### src/rtl/uart_echo_fifo.sv
// Byte FIFO between the UART receiver and transmitter: buffers received bytes
// and replays them to the transmitter in order through the TX_En/TX_Done handshake.
module uart_echo_fifo #(
    parameter int DATA_W     = 8,
    parameter int DEPTH_LOG2 = 4
) (
    input  logic                  clk,
    input  logic                  RSTn,
    input  logic                  RX_Done_Sig,
    input  logic [DATA_W-1:0]     RX_Data,
    input  logic                  TX_Done_Sig,
    output logic                  TX_En_Sig,
    output logic [DATA_W-1:0]     TX_Data,
    output logic [DATA_W-1:0]     LED_Out,
    output logic [DEPTH_LOG2:0]   Fifo_Count,
    output logic                  Overflow_Flag,
    input  logic                  Clr_Ovf
);

    localparam int DEPTH = 1 << DEPTH_LOG2;
    localparam logic [DEPTH_LOG2:0] FULL_CNT = DEPTH[DEPTH_LOG2:0];

    typedef enum logic [1:0] {IDLE, LOAD, SEND, GAP} state_t;

    state_t                 state;
    logic [DATA_W-1:0]      mem [DEPTH];
    logic [DEPTH_LOG2-1:0]  wr_ptr;
    logic [DEPTH_LOG2-1:0]  rd_ptr;
    logic                   rd_evt;
    logic                   wr_evt;
    logic                   drop;

    // A read in the same cycle frees a slot, so a full FIFO still accepts that byte.
    assign rd_evt = (state == LOAD);
    assign wr_evt = RX_Done_Sig && ((Fifo_Count < FULL_CNT) || rd_evt);
    assign drop   = RX_Done_Sig && !wr_evt;

    // NOTE: storage is deliberately left out of reset so it can map onto RAM;
    // the pointers and count alone define which entries are valid.
    always_ff @(posedge clk) begin
        if (wr_evt) begin
            mem[wr_ptr] <= RX_Data;
        end
    end

    // NOTE: all state updates use non-blocking assignments so every register
    // samples the pre-edge values, which the same-cycle read/write case depends on.
    always_ff @(posedge clk or negedge RSTn) begin
        if (!RSTn) begin
            wr_ptr        <= '0;
            Fifo_Count    <= '0;
            LED_Out       <= '0;
            Overflow_Flag <= 1'b0;
        end else begin
            if (RX_Done_Sig) begin
                LED_Out <= RX_Data;
            end
            if (wr_evt) begin
                wr_ptr <= wr_ptr + 1'b1;
            end
            case ({wr_evt, rd_evt})
                2'b10:   Fifo_Count <= Fifo_Count + 1'b1;
                2'b01:   Fifo_Count <= Fifo_Count - 1'b1;
                default: Fifo_Count <= Fifo_Count;
            endcase
            if (drop) begin
                Overflow_Flag <= 1'b1;
            end else if (Clr_Ovf) begin
                Overflow_Flag <= 1'b0;
            end
        end
    end

    always_ff @(posedge clk or negedge RSTn) begin
        if (!RSTn) begin
            state     <= IDLE;
            rd_ptr    <= '0;
            TX_En_Sig <= 1'b0;
            TX_Data   <= '0;
        end else begin
            case (state)
                IDLE: begin
                    TX_En_Sig <= 1'b0;
                    if (Fifo_Count != '0) begin
                        state <= LOAD;
                    end
                end
                LOAD: begin
                    TX_Data   <= mem[rd_ptr];
                    rd_ptr    <= rd_ptr + 1'b1;
                    TX_En_Sig <= 1'b1;
                    state     <= SEND;
                end
                SEND: begin
                    if (TX_Done_Sig) begin
                        TX_En_Sig <= 1'b0;
                        state     <= GAP;
                    end
                end
                // One guaranteed low cycle before the next request can start.
                GAP: begin
                    TX_En_Sig <= 1'b0;
                    state     <= IDLE;
                end
                default: begin
                    TX_En_Sig <= 1'b0;
                    state     <= IDLE;
                end
            endcase
        end
    end

endmodule
### config.mk
export PLATFORM = ihp-sg13g2
export DESIGN_NAME = uart_echo_fifo
export DESIGN_NICKNAME = d
export VERILOG_FILES = /design/src/rtl/uart_echo_fifo.sv
export SDC_FILE = /design/constraint.sdc
export NUM_CORES = 1
export LEC_CHECK = 0
export BUFFER_PORTS_ARGS = -buffer_cell sg13g2_buf_4
export CORE_ASPECT_RATIO = 1.25
export CORE_MARGIN = 20
export CORE_UTILIZATION = 55
export CTS_CLUSTER_DIAMETER = 50
export DETAILED_ROUTE_END_ITERATION = 6
export MAX_ROUTING_LAYER = Metal4
export PLACE_DENSITY = 0.72
export REMOVE_ABC_BUFFERS = 1
export SLEW_MARGIN = 20
export SYNTH_ARGS = -nofsm -noshare
export SYNTH_HDL_FRONTEND = slang
export SYNTH_SLANG_ARGS = --single-unit
### constraint.sdc
create_clock -name clk -period 1.44 [get_ports clk]
set_input_delay 0.216 -clock clk [delete_from_list [all_inputs] [get_ports clk]]
set_output_delay 0.216 -clock clk [all_outputs]
set_load 0.1 [all_outputs]
## Yosys cells after proc, flatten, opt, wreduce, memory -nomap -nowiden

Memory sizes are Yosys's and may differ from the RTL's. A register that Yosys moved wholly into a read port is not among the register bits.
Index checks and enable logic that the tools add are counted.
W data, S select, Z words.

- Register bits after elaboration: 25
- RAM bits: 128
- Input bits: 13
- Output and inout port bits: 23
- Logic and storage cells: 41
- Memories kept: 1

- Add/sub/neg operators: 4
- Order comparisons: 1
- Equality and inequality tests: 7
- Mux-type cells: 10
- Reductions and logical operators: 11

Memory list:

| name | words | width | read ports | clocked after memory_dff | wr ports | line | text |
|---|---|---|---|---|---|---|---|
| mem | 16 | 8 | 1 | 1 | 1 | 26 | `logic [DATA_W-1:0] mem [DEPTH];` |

Operators with widths:

| kind | number |
|---|---|
| $pmux W5 S2 | 1 |
| $add A4 B1 Y4 const B | 2 |
| $pmux W2 S4 | 1 |
| $eq A2 B2 Y1 const B | 3 |
| $add A5 B1 Y5 const B | 1 |
| $lt A5 B5 Y1 const B | 1 |
| $mux W1 | 5 |
| $reduce_bool A5 Y1 | 1 |
| $sub A5 B1 Y5 const B | 1 |
| $eq A2 B1 Y1 const B | 2 |
| $mux W2 | 2 |
| $ne A2 B2 Y1 const B | 2 |
| $reduce_bool A2 Y1 | 2 |
| $pmux W1 S3 | 1 |
| $logic_and A1 B1 Y1 | 2 |
| $logic_not A1 Y1 | 2 |
| $logic_not A2 Y1 | 1 |
| $reduce_and A2 Y1 | 1 |
| $reduce_or A2 Y1 | 1 |
| $logic_or A1 B1 Y1 | 1 |

## Longest topological paths before layout

Gate-level depths: netlist of the first run.

- Depth after elaboration: 6
- Gate-level depth with buffers: 7
- Depth with buffers taken out: 4

## Worst setup path before layout of the first run

No wires, ideal clock.

- Path kind: flip-flop to flip-flop
- Start point: reg Fifo_Count[4]
- End point: mem mem[2][0]
- Setup time: 0.122 ns
- Data arrival time: 1.291 ns
- Required time: 1.318 ns
- Setup slack: 0.027 ns
- Stages on the path, launching flop included: 8
- Path buffers: 3
- Period minus slack after synthesis: 1.413 ns
- Cell sequence: dfrbpq_1 buf_2 inv_1 o21ai_1 buf_4 or4_1 buf_4 mux2_1

- Cells in the longest elaborated chain, start to end: 5

Ends and longest elaborated chain:

| item | line | text |
|---|---|---|
| start: declaration | 15 | `output logic [DEPTH_LOG2:0] Fifo_Count,` |
| start signal: assignment | 62 | `2'b10: Fifo_Count <= Fifo_Count + 1'b1;` |
| start signal: assignment | 63 | `2'b01: Fifo_Count <= Fifo_Count - 1'b1;` |
| start signal: assignment | 64 | `default: Fifo_Count <= Fifo_Count;` |
| $lt A5 B5 Y1 | 35 | `assign wr_evt = RX_Done_Sig && ((Fifo_Count < FULL_CNT) \|\| rd_evt);` |
| $logic_or A1 B1 Y1 | 35 |  |
| $logic_and A1 B1 Y1 | 35 |  |
| $mux W1 | 41 | `if (wr_evt) begin` |
| $mux W1 (not written as such) | 42 | `mem[wr_ptr] <= RX_Data;` |
| end: declaration | 26 |  |

Every way passes these cells.

## Worst setup path in the final report of the first run

- Start point: reg wr_ptr[0]
- End point: mem mem[9][0]

RTL lines:

| item | line | text |
|---|---|---|
| start: declaration | 27 | `logic [DEPTH_LOG2-1:0] wr_ptr;` |
| start signal: assignment | 59 | `wr_ptr <= wr_ptr + 1'b1;` |

Straight into the memory's write port.

==> impl_metrics.env, run 1 <==
export IMPL_rsz0062_at_grt="false"
export IMPL_netlist_area_leader_share=0.577
export IMPL_drt_wl_total_um=22900
export IMPL_clock_latency_ps=370
export IMPL_synth_area_mm2=0.0137
export IMPL_synth_area_leaders="dfrbpq_1 (58%), mux2_1 (22%), mux4_1 (7.8%)"
export IMPL_clk_pin_slew_worst_paths_ps=30
export IMPL_die_x_um=181
export IMPL_p_leak_nw=589
export IMPL_worstHoldPathType="in2reg"
export IMPL_core_area_mm2=0.0239
export IMPL_std_cell_rows=45
export IMPL_reg2reg_depth=5
export IMPL_holdWs_ps=36.4
export IMPL_tightestPinTransition_ps=326
export IMPL_ant_nets=0
export IMPL_power_density_mw_per_mm2=1100
export IMPL_drt_vias_per_instance=6.05
export IMPL_ys_ff_latch=161
export IMPL_setup_viol=0
export IMPL_yosysSeqAreaShare=0.577
export IMPL_regToRegEndpoint="mem[9][0]$_DFFE_PP_"
export IMPL_drt_iter0_drc=186
export IMPL_drv_fanout=1
export IMPL_fin_ws_ps=126
export IMPL_worstReg2RegStart="wr_ptr[0]$_DFFE_PN0P_"
export IMPL_hold_viol=0
export IMPL_grt_pass1_wl_um=35900
export IMPL_htree_num_levels=5
export IMPL_hpwl_um=16700
export IMPL_preCtsSetupSlack_ps=71.8
export IMPL_io_pins=36
export IMPL_grt_max_degree=17
export IMPL_maxCapViolCount=0
export IMPL_post_route_util=0.696
export IMPL_nets=761
export IMPL_antenna_cells=0
export IMPL_syn_inst=517
export IMPL_vias=4520
export IMPL_max_clock_path_buffers=3
export IMPL_status="complete, but fails checks"
export IMPL_critPathKind="reg2reg"
export IMPL_track_usage=0.111
export IMPL_tns_ps=0
export IMPL_ir_worst_vdd_v=0.0107
export IMPL_ys_warn_count=1
export IMPL_avgSynthCellArea_um2=26.4
export IMPL_gp_congestion=0.623
export IMPL_clock_skew_ps=13.3
export IMPL_metal4_wirelength_um=223
export IMPL_grt_overflow_total=0
export IMPL_wl_metal3_um=10100
export IMPL_grt_pass1_vias=4934
export IMPL_final_common_cell="mux2_1"
export IMPL_cts_root_buffer="buf_8"
export IMPL_syn_to_final_growth_pct=21.9
export IMPL_drive_gt1_frac=0.154
export IMPL_final_cell_mix="mux2_1 (164), dfrbpq_1 (161), tiehi (128)"
export IMPL_fillers=993
export IMPL_wl_metal2_um=12600
export IMPL_cts_sinks=161
export IMPL_drc_errors=0
export IMPL_r2r_setup_slack_ps=130
export IMPL_cts_buffers_inserted=49
export IMPL_routedWlPerCell_um=30.7
export IMPL_crit_path_max_fanout=6
export IMPL_synth_cell_types=28
export IMPL_post_route_period_util=0.913
export IMPL_crit_path_start_kind="register"
export IMPL_tap_cells=0
export IMPL_die_area_mm2=0.0391
export IMPL_max_freq_mhz=761
export IMPL_cp_startpoint="wr_ptr[0]$_DFFE_PN0P_"
export IMPL_cts_tree="built"
export IMPL_end_kind="register"
export IMPL_setup_worst_path_end="mem[9][0]$_DFFE_PP_"
export IMPL_yosys_area_top_type="dfrbpq_1"
export IMPL_slew_viol_final=0
export IMPL_slew_headroom=0.870
export IMPL_failed_checks="max-fanout violations"
export IMPL_cp_arrival_ps=1550
export IMPL_period_minus_slack_ps=1310
export IMPL_crit_required_ps=1680
export IMPL_antenna_found_initial=0
export IMPL_start_util=0.571
export IMPL_dieHeight_um=216
export IMPL_drtPass1Iterations=4
export IMPL_port_buffers=35
## kinds of logic (layout without fill, tap and decap cells)
| logic type | Yosys count | after routing | share of synthesized area |
|---|---|---|---|
| buffers and inverters | 67 | 170 | 0.0487 |
| AOI/OAI and AO/OA | 27 | 27 | 0.0196 |
| xor gates and xnor gates | 12 | 12 | 0.0127 |
| other | 1 | 128 | 0.000531 |
| DFF | 161 | 161 | 0.577 |
| and+or+nand+nor | 57 | 57 | 0.0454 |
| muxes | 192 | 192 | 0.296 |
## repair_timing
item                                   in CTS  in global routing
setup buffers                               0                  0
endpoints found under the hold margin       1                  0
setup endpoints to repair                   0                 24
hold buffers                                1                  0
resized for setup                           0                  7
## state kept, by name, indices dropped and copies added (netlist names)
| register | count |
|---|---|
| Fifo_Count | 5 |
| LED_Out | 8 |
| Overflow_Flag | 1 |
| TX_Data | 8 |
| TX_En_Sig | 1 |
| mem | 128 |
| rd_ptr | 4 |
| state | 2 |
| wr_ptr | 4 |
## how the worst min path moves through the flow
stage	endpoint	start	cells after the start
2_1_floorplan	state[0]$_DFFE_PN0P_	state[0]$_DFFE_PN0P_	1
3_3_place_gp	state[0]$_DFFE_PN0P_	state[0]$_DFFE_PN0P_	1
3_5_place_dp	Overflow_Flag$_DFFE_PN0P_	Overflow_Flag$_DFFE_PN0P_	2
4_1_cts	state[0]$_DFFE_PN0P_	TX_Done_Sig	3
5_1_grt	state[0]$_DFFE_PN0P_	TX_Done_Sig	3
6_report	state[0]$_DFFE_PN0P_	TX_Done_Sig	3
## critical path, cell delays in order (launching register included)
cell	delay (ps)
dfrbpq_1	280
nand2_1	130
a21o_1	210
nor3_1	190
buf_2	190
mux2_1	190
## Yosys cell counts (all sizes together)
cell / count
o21ai: 7
buf: 56
xnor2: 12
nand2: 8
and3: 1
nor3: 8
nand2b: 11
and2: 2
a22oi: 8
mux2: 164
mux4: 28
inv: 11
a21oi: 11
or4: 2
tiehi: 1
nor2: 3
nor4: 7
dfrbpq: 161
nand4: 6
nand3: 3
nor2b: 6
a21o: 1
## report_power, final
group	switching (mW)	total, mW	internal, mW
sequential	0.653	8.92	8.26
clock	1.46	4.75	3.29
combinational	2.16	4.67	2.51
## through the flow
stage | power [mW] | instances | area, µm²
6_report | 18.3 | 747 | 16700
5_1_grt | 19.0 | 747 | 16700
4_1_cts | 18.4 | 747 | 16600
3_5_place_dp | 13.6 | 696 | 15100
3_3_place_gp | 13.5 | 696 | 15100
2_1_floorplan | 12.3 | 588 | 14000
## final cells by class
class                           count  area (µm²)  area share
Clock buffer                       49        1500      0.0903
Clock inverter                      1        5.44    0.000327
Inverter                           11        59.9     0.00360
Multi-Input combinational cell    288        5110       0.307
Sequential cell                   161        7890       0.474
Tie cell                          128         929      0.0558
Timing Repair Buffer              109        1160      0.0697
## layer usage
| layer | global-route usage | share of wire |
|---|---|---|
| Metal2 | 0.204 | 0.55 |
| Metal3 | 0.125 | 0.44 |
| Metal4 | 0 | 0.0097 |
| Metal5 | - | 0 |
Power figures use the tool's default switching activity.
==> run 2: changes to the inputs <==
--- a/config.mk
+++ b/config.mk
@@ -14,6 +14,7 @@
 export MAX_ROUTING_LAYER = Metal4
 export PLACE_DENSITY = 0.72
 export REMOVE_ABC_BUFFERS = 1
+export SETUP_SLACK_MARGIN = 0.15
 export SLEW_MARGIN = 20
 export SYNTH_ARGS = -nofsm -noshare
 export SYNTH_HDL_FRONTEND = slang
==> constraint.sdc (replaced) <==
create_clock -name clk -period 1.6 [get_ports clk]
set_input_delay 0.24 -clock clk [delete_from_list [all_inputs] [get_ports clk]]
set_output_delay 0.24 -clock clk [all_outputs]
set_load 0.1 [all_outputs]
==> run 2 against run 1 <==
The flow still finishes with violations (max-fanout violations). Final cell count is 0.80% lower. Flip-flop and latch count is the same. Sequential share of layout area increased by 0.16 points. Setup slack improved by 98 ps. Wire length is 3.0% lower. Global-route usage down 0.26 points. Fmax down 4.5%. Via count is 1.1% lower. Critical path depth rose by 2. Non-clock buffer count is 6 lower. Largest power group unchanged.
==> impl_metrics.env, run 2 (synthesis gave the netlist of run 1 again) <==
export IMPL_status="complete, but fails checks"
export IMPL_failed_checks="max-fanout violations"
export IMPL_preCtsSetupSlack_ps=232
export IMPL_metal4_wirelength_um=286
export IMPL_htree_num_levels=5
export IMPL_cts_tree="built"
export IMPL_min_to="Overflow_Flag$_DFFE_PN0P_"
export IMPL_wl_metal2_um=12400
export IMPL_grt_pass1_wl_um=35200
export IMPL_power_density_mw_per_mm2=993
export IMPL_cp_arrival_ps=1620
export IMPL_regMostFlops="mem"
export IMPL_start_util=0.571
export IMPL_io_pins=36
export IMPL_grt_max_degree=17
export IMPL_regToRegEndpoint="mem[6][7]$_DFFE_PP_"
export IMPL_hold_viol=0
export IMPL_slew_viol_final=0
export IMPL_grt_overflow_total=0
export IMPL_reg2reg_depth=7
export IMPL_die_area_mm2=0.0391
export IMPL_clk_pin_slew_worst_paths_ps=20
export IMPL_drive_gt1_frac=0.157
export IMPL_cts_sinks=161
export IMPL_drt_wl_total_um=22200
export IMPL_p_leak_nw=592
export IMPL_hold_depth=2
export IMPL_final_common_cell="mux2_1"
export IMPL_std_cell_rows=45
export IMPL_tap_cells=0
export IMPL_drt_vias_per_instance=6.03
export IMPL_top_layer="Metal4"
export IMPL_maxCapViolCount=0
export IMPL_crit_required_ps=1840
export IMPL_reg_top3="mem: 128 flops, LED_Out: 8 flops, TX_Data: 8 flops"
export IMPL_drtPass1Iterations=4
export IMPL_crit_path_start_kind="register"
export IMPL_port_buffers=35
export IMPL_slew_headroom=0.884
export IMPL_die_x_um=181
export IMPL_core_area_mm2=0.0239
export IMPL_syn_to_final_growth_pct=21.5
export IMPL_cts_root_buffer="buf_8"
export IMPL_clock_latency_ps=370
export IMPL_max_freq_mhz=726
export IMPL_largest_register_ffs=128
export IMPL_vias=4470
export IMPL_period_minus_slack_ps=1380
export IMPL_setup_viol=0
export IMPL_crit_path_max_fanout=8
export IMPL_grt_pass1_vias=5001
export IMPL_cts_buffers_inserted=49
export IMPL_r2r_setup_slack_ps=220
export IMPL_max_clock_path_buffers=3
export IMPL_hpwl_um=16600
export IMPL_track_usage=0.109
export IMPL_end_kind="register"
export IMPL_drc_errors=0
export IMPL_dieHeight_um=216
export IMPL_fin_ws_ps=223
export IMPL_critPathKind="reg2reg"
export IMPL_routedWlPerCell_um=30.0
export IMPL_antenna_cells=0
export IMPL_wl_metal3_um=9530
export IMPL_ant_nets=0
export IMPL_rsz0062_at_grt="false"
export IMPL_worstHoldPathType="in2reg"
export IMPL_nets=755
export IMPL_worstReg2RegStart="state[0]$_DFFE_PN0P_"
export IMPL_final_cell_mix="mux2_1 (164), dfrbpq_1 (161), tiehi (128)"
export IMPL_ir_worst_vdd_v=0.0112
export IMPL_drv_fanout=1
export IMPL_gp_congestion=0.623
export IMPL_antenna_found_initial=0
export IMPL_post_route_period_util=0.860
export IMPL_hold_path_startpoint="Clr_Ovf"
export IMPL_drt_iter0_drc=153
export IMPL_tns_ps=0
export IMPL_clock_skew_ps=5.90
export IMPL_tightestPinTransition_ps=292
==> run 2: cell types whose count changed in the layout (fill, tap and decap cells not counted) <==
cell,change
buf_1,-6
buf_4,+2
buf_8,-1
dlygate4sd3_1,-1
==> run 2: report_power, final <==
group | switching [mW] | internal [mW]
logic | 1.86 | 2.26
registers | 0.652 | 7.44
clock network | 1.31 | 2.96
==> run 2: cell type report <==
cell class / instances / area, µm²
Multi-Input combinational cell: 288 / 5110
Sequential cell: 161 / 7890
Clock buffer: 49 / 1500
Clock inverter: 1 / 5.44
Inverter: 11 / 59.9
Tie cell: 128 / 929
Fill cell: 994 / 7320
Timing Repair Buffer: 103 / 1110
==> run 2: per-layer routing <==
layer	track usage	vias up
Metal1	-	2343
Metal4	0.000341	0
Metal2	0.202	2080
Metal3	0.120	47
Metal5	-	-
==> run 2: stage by stage <==
| stage | area [µm²] | utilization | hold slack (ps) | power, mW | cells |
|---|---|---|---|---|---|
| after floorplan | 14000 | - | 270 | 11.1 | 588 |
| after CTS | 16600 | 0.693 | 13.3 | 16.5 | 741 |
| after global routing | 16600 | 0.694 | 13.7 | 17.1 | 741 |
| final | 16600 | 0.694 | 31.5 | 16.5 | 741 |
| after detailed placement | 15100 | 0.630 | 289 | 12.2 | 691 |
| after global placement | 15100 | 0.630 | 282 | 12.1 | 691 |
==> run 2: worst max-delay path, cell delays in order, from the launching register on <==
cell      delay [ps]
dfrbpq_1         220
nor2b_2          150
o21ai_1           80
buf_2            130
buf_1            140
nor4_2           130
buf_2            200
mux2_1           200
==> run 2: worst max-delay path by stage <==
stage                                         start  cells past startpoint  slack [ps]                    to
after floorplan           Fifo_Count[4]$_DFFE_PN0P_                      4         -70   mem[2][6]$_DFFE_PP_
after global placement                  RX_Done_Sig                      6         260  mem[14][3]$_DFFE_PP_
after detailed placement       state[0]$_DFFE_PN0P_                      7         230   mem[4][4]$_DFFE_PP_
after CTS                      state[0]$_DFFE_PN0P_                      7         200   mem[4][4]$_DFFE_PP_
after global routing           state[0]$_DFFE_PN0P_                      6         150   mem[2][2]$_DFFE_PP_
final                          state[0]$_DFFE_PN0P_                      7         220   mem[6][7]$_DFFE_PP_
==> run 2: what timing repair did <==
item	CTS	global route
setup endpoints to repair	0	15
gates resized for setup	0	5
hold buffers	0	0
setup buffers	0	0
==> run 3: changes to the inputs <==
--- a/config.mk
+++ b/config.mk
@@ -13,7 +13,7 @@
 export DETAILED_ROUTE_END_ITERATION = 6
 export MAX_ROUTING_LAYER = Metal4
 export PLACE_DENSITY = 0.72
-export REMOVE_ABC_BUFFERS = 1
+export RECOVER_POWER = 25
 export SETUP_SLACK_MARGIN = 0.15
 export SLEW_MARGIN = 20
 export SYNTH_ARGS = -nofsm -noshare
==> run 3 against run 2 <==
The flow still finishes with violations (max-fanout violations). Fmax fell by 1.9%. Critical path depth fell by 2. Critical endpoint is now mem[11][5]$_DFFE_PP_. Design area fell by 0.13%. Sequential power fell by 0.5%. Largest power group unchanged.
==> impl_metrics.env, run 3 (synthesis gave the netlist of run 1 again) <==
export IMPL_cts_sinks=161
export IMPL_failed_checks="max-fanout violations"
export IMPL_crit_family="simple AND/OR/NAND/NOR gates"
export IMPL_drc_errors=0
export IMPL_fin_ws_ps=197
export IMPL_hold_path_startpoint="Clr_Ovf"
export IMPL_max_freq_mhz=713
export IMPL_cts_root_buffer="buf_8"
export IMPL_hold_viol=0
export IMPL_crit_path_max_fanout=5
export IMPL_reg2reg_depth=5
export IMPL_clock_skew_ps=7.06
export IMPL_ant_nets=0
export IMPL_drt_wl_total_um=23000
export IMPL_drive_gt1_frac=0.130
export IMPL_track_usage=0.113
export IMPL_port_buffers=35
export IMPL_htree_num_levels=5
export IMPL_io_pins=36
export IMPL_tightestPinTransition_ps=426
export IMPL_core_area_mm2=0.0239
export IMPL_nets=763
export IMPL_gp_congestion=0.636
export IMPL_die_x_um=181
export IMPL_crit_path_start_kind="register"
export IMPL_start_util=0.571
export IMPL_clk_pin_slew_worst_paths_ps=30
export IMPL_clock_latency_ps=370
export IMPL_r2r_setup_slack_ps=200
export IMPL_routedWlPerCell_um=30.7
export IMPL_grt_max_degree=17
export IMPL_die_area_mm2=0.0391
export IMPL_largest_register_ffs=128
export IMPL_post_route_period_util=0.877
export IMPL_slowest_stage="nand4_1"
export IMPL_end_kind="register"
export IMPL_reg_top3="mem: 128 flops, LED_Out: 8 flops, TX_Data: 8 flops"
export IMPL_drt_iter0_drc=197
export IMPL_rsz0062_at_grt="true"
export IMPL_worstHoldPathType="in2reg"
export IMPL_antenna_found_initial=0
export IMPL_tns_ps=0
export IMPL_path_buf_inv=1
export IMPL_worstReg2RegStart="state[1]$_DFFE_PN0P_"
export IMPL_max_stage_delay_ps=260
export IMPL_syn_to_final_growth_pct=21.3
export IMPL_std_cell_rows=45
export IMPL_power_mw=16.4
export IMPL_crit_required_ps=1850
export IMPL_crit_path_cell_trace="nand2b_2, a21oi_1, nand4_1, buf_1, mux2_1"
export IMPL_drt_vias_per_instance=6.02
export IMPL_critPathKind="reg2reg"
export IMPL_min_to="Overflow_Flag$_DFFE_PN0P_"
export IMPL_dieHeight_um=216
export IMPL_postCtsHoldBufs=0
export IMPL_slew_viol_final=0
export IMPL_regMostFlops="mem"
export IMPL_final_cell_mix="mux2_1 (164), dfrbpq_1 (161), tiehi (128)"
export IMPL_maxCapViolCount=0
export IMPL_setup_viol=0
export IMPL_grt_overflow_total=0
export IMPL_cts_tree="built"
export IMPL_holdWs_ps=32.7
export IMPL_drtPass1Iterations=4
export IMPL_regToRegEndpoint="mem[11][5]$_DFFE_PP_"
export IMPL_status="complete, but fails checks"
export IMPL_max_clock_path_buffers=3
export IMPL_p_leak_nw=585
export IMPL_drv_fanout=1
export IMPL_cp_arrival_ps=1650
export IMPL_cts_buffers_inserted=49
export IMPL_tap_cells=0
export IMPL_period_minus_slack_ps=1400
export IMPL_slew_headroom=0.830
export IMPL_antenna_cells=0
export IMPL_cp_startpoint="state[1]$_DFFE_PN0P_"
export IMPL_grt_pass1_wl_um=36300
export IMPL_power_density_mw_per_mm2=991
export IMPL_final_common_cell="mux2_1"
export IMPL_grt_pass1_vias=5040
export IMPL_hold_depth=2
export IMPL_vias=4506
export IMPL_ir_worst_vdd_v=0.00875
export IMPL_hpwl_um=16800
export IMPL_preCtsSetupSlack_ps=145
-- run 3: changes by cell type in the layout (fill, tap and decap cells not counted) --
cell / before / now
buf_1: 46 / 73
buf_4: 39 / 27
buf_2: 15 / 7
nor3_1: 8 / 6
nor3_2: 0 / 2
a21oi_1: 10 / 11
a21oi_2: 1 / 0
buf_8: 36 / 37
nor2b_1: 5 / 6
nor2b_2: 1 / 0
-- run 3: metrics by stage --
stage | cells | util | area (µm²)
2_1_floorplan | 644 | - | 14600
3_3_place_gp | 699 | 0.632 | 15100
3_5_place_dp | 699 | 0.632 | 15100
4_1_cts | 749 | 0.695 | 16600
5_1_grt | 749 | 0.693 | 16600
6_report | 749 | 0.693 | 16600
-- run 3: power by group --
part / internal [mW] / switching (mW) / total, mW
clock: 2.96 / 1.34 / 4.30
sequential: 7.42 / 0.630 / 8.05
combinational: 2.21 / 1.86 / 4.08
total: 12.6 / 3.83 / 16.4
-- run 3: worst max path at each step --
stage | slack, ps | endpoint | depth (start not counted)
after floorplan | 190 | mem[2][0]$_DFFE_PP_ | 7
after global placement | 170 | mem[5][0]$_DFFE_PP_ | 6
after detailed placement | 150 | mem[5][0]$_DFFE_PP_ | 6
after CTS | 210 | mem[4][6]$_DFFE_PP_ | 5
after global routing | 90 | mem[11][5]$_DFFE_PP_ | 5
final | 200 | mem[11][5]$_DFFE_PP_ | 5
-- run 3: layer usage --
| layer | wire length (µm) | share of wire | track usage | up-vias |
|---|---|---|---|---|
| Metal4 | 301 | 0.013 | 0 | 0 |
| Metal1 | - | - | - | 2361 |
| Metal3 | 10200 | 0.44 | 0.128 | 63 |
| Metal2 | 12500 | 0.54 | 0.208 | 2082 |
| Metal5 | 0 | 0 | - | - |
-- run 3: final cells by class --
cell class | instances | area (µm²)
Tie cell | 128 | 929
Fill cell | 1022 | 7350
Sequential cell | 161 | 7890
Inverter | 11 | 59.9
Multi-Input combinational cell | 288 | 5110
Clock inverter | 1 | 5.44
Clock buffer | 49 | 1500
Timing Repair Buffer | 111 | 1080
-- run 3: what timing repair did --
action | CTS | global route
setup endpoints to repair | 4 | 17
gates resized for setup | 1 | 3
setup buffers | 0 | 0
endpoints found under the hold margin | 0 | 0
pin swaps | 0 | 1
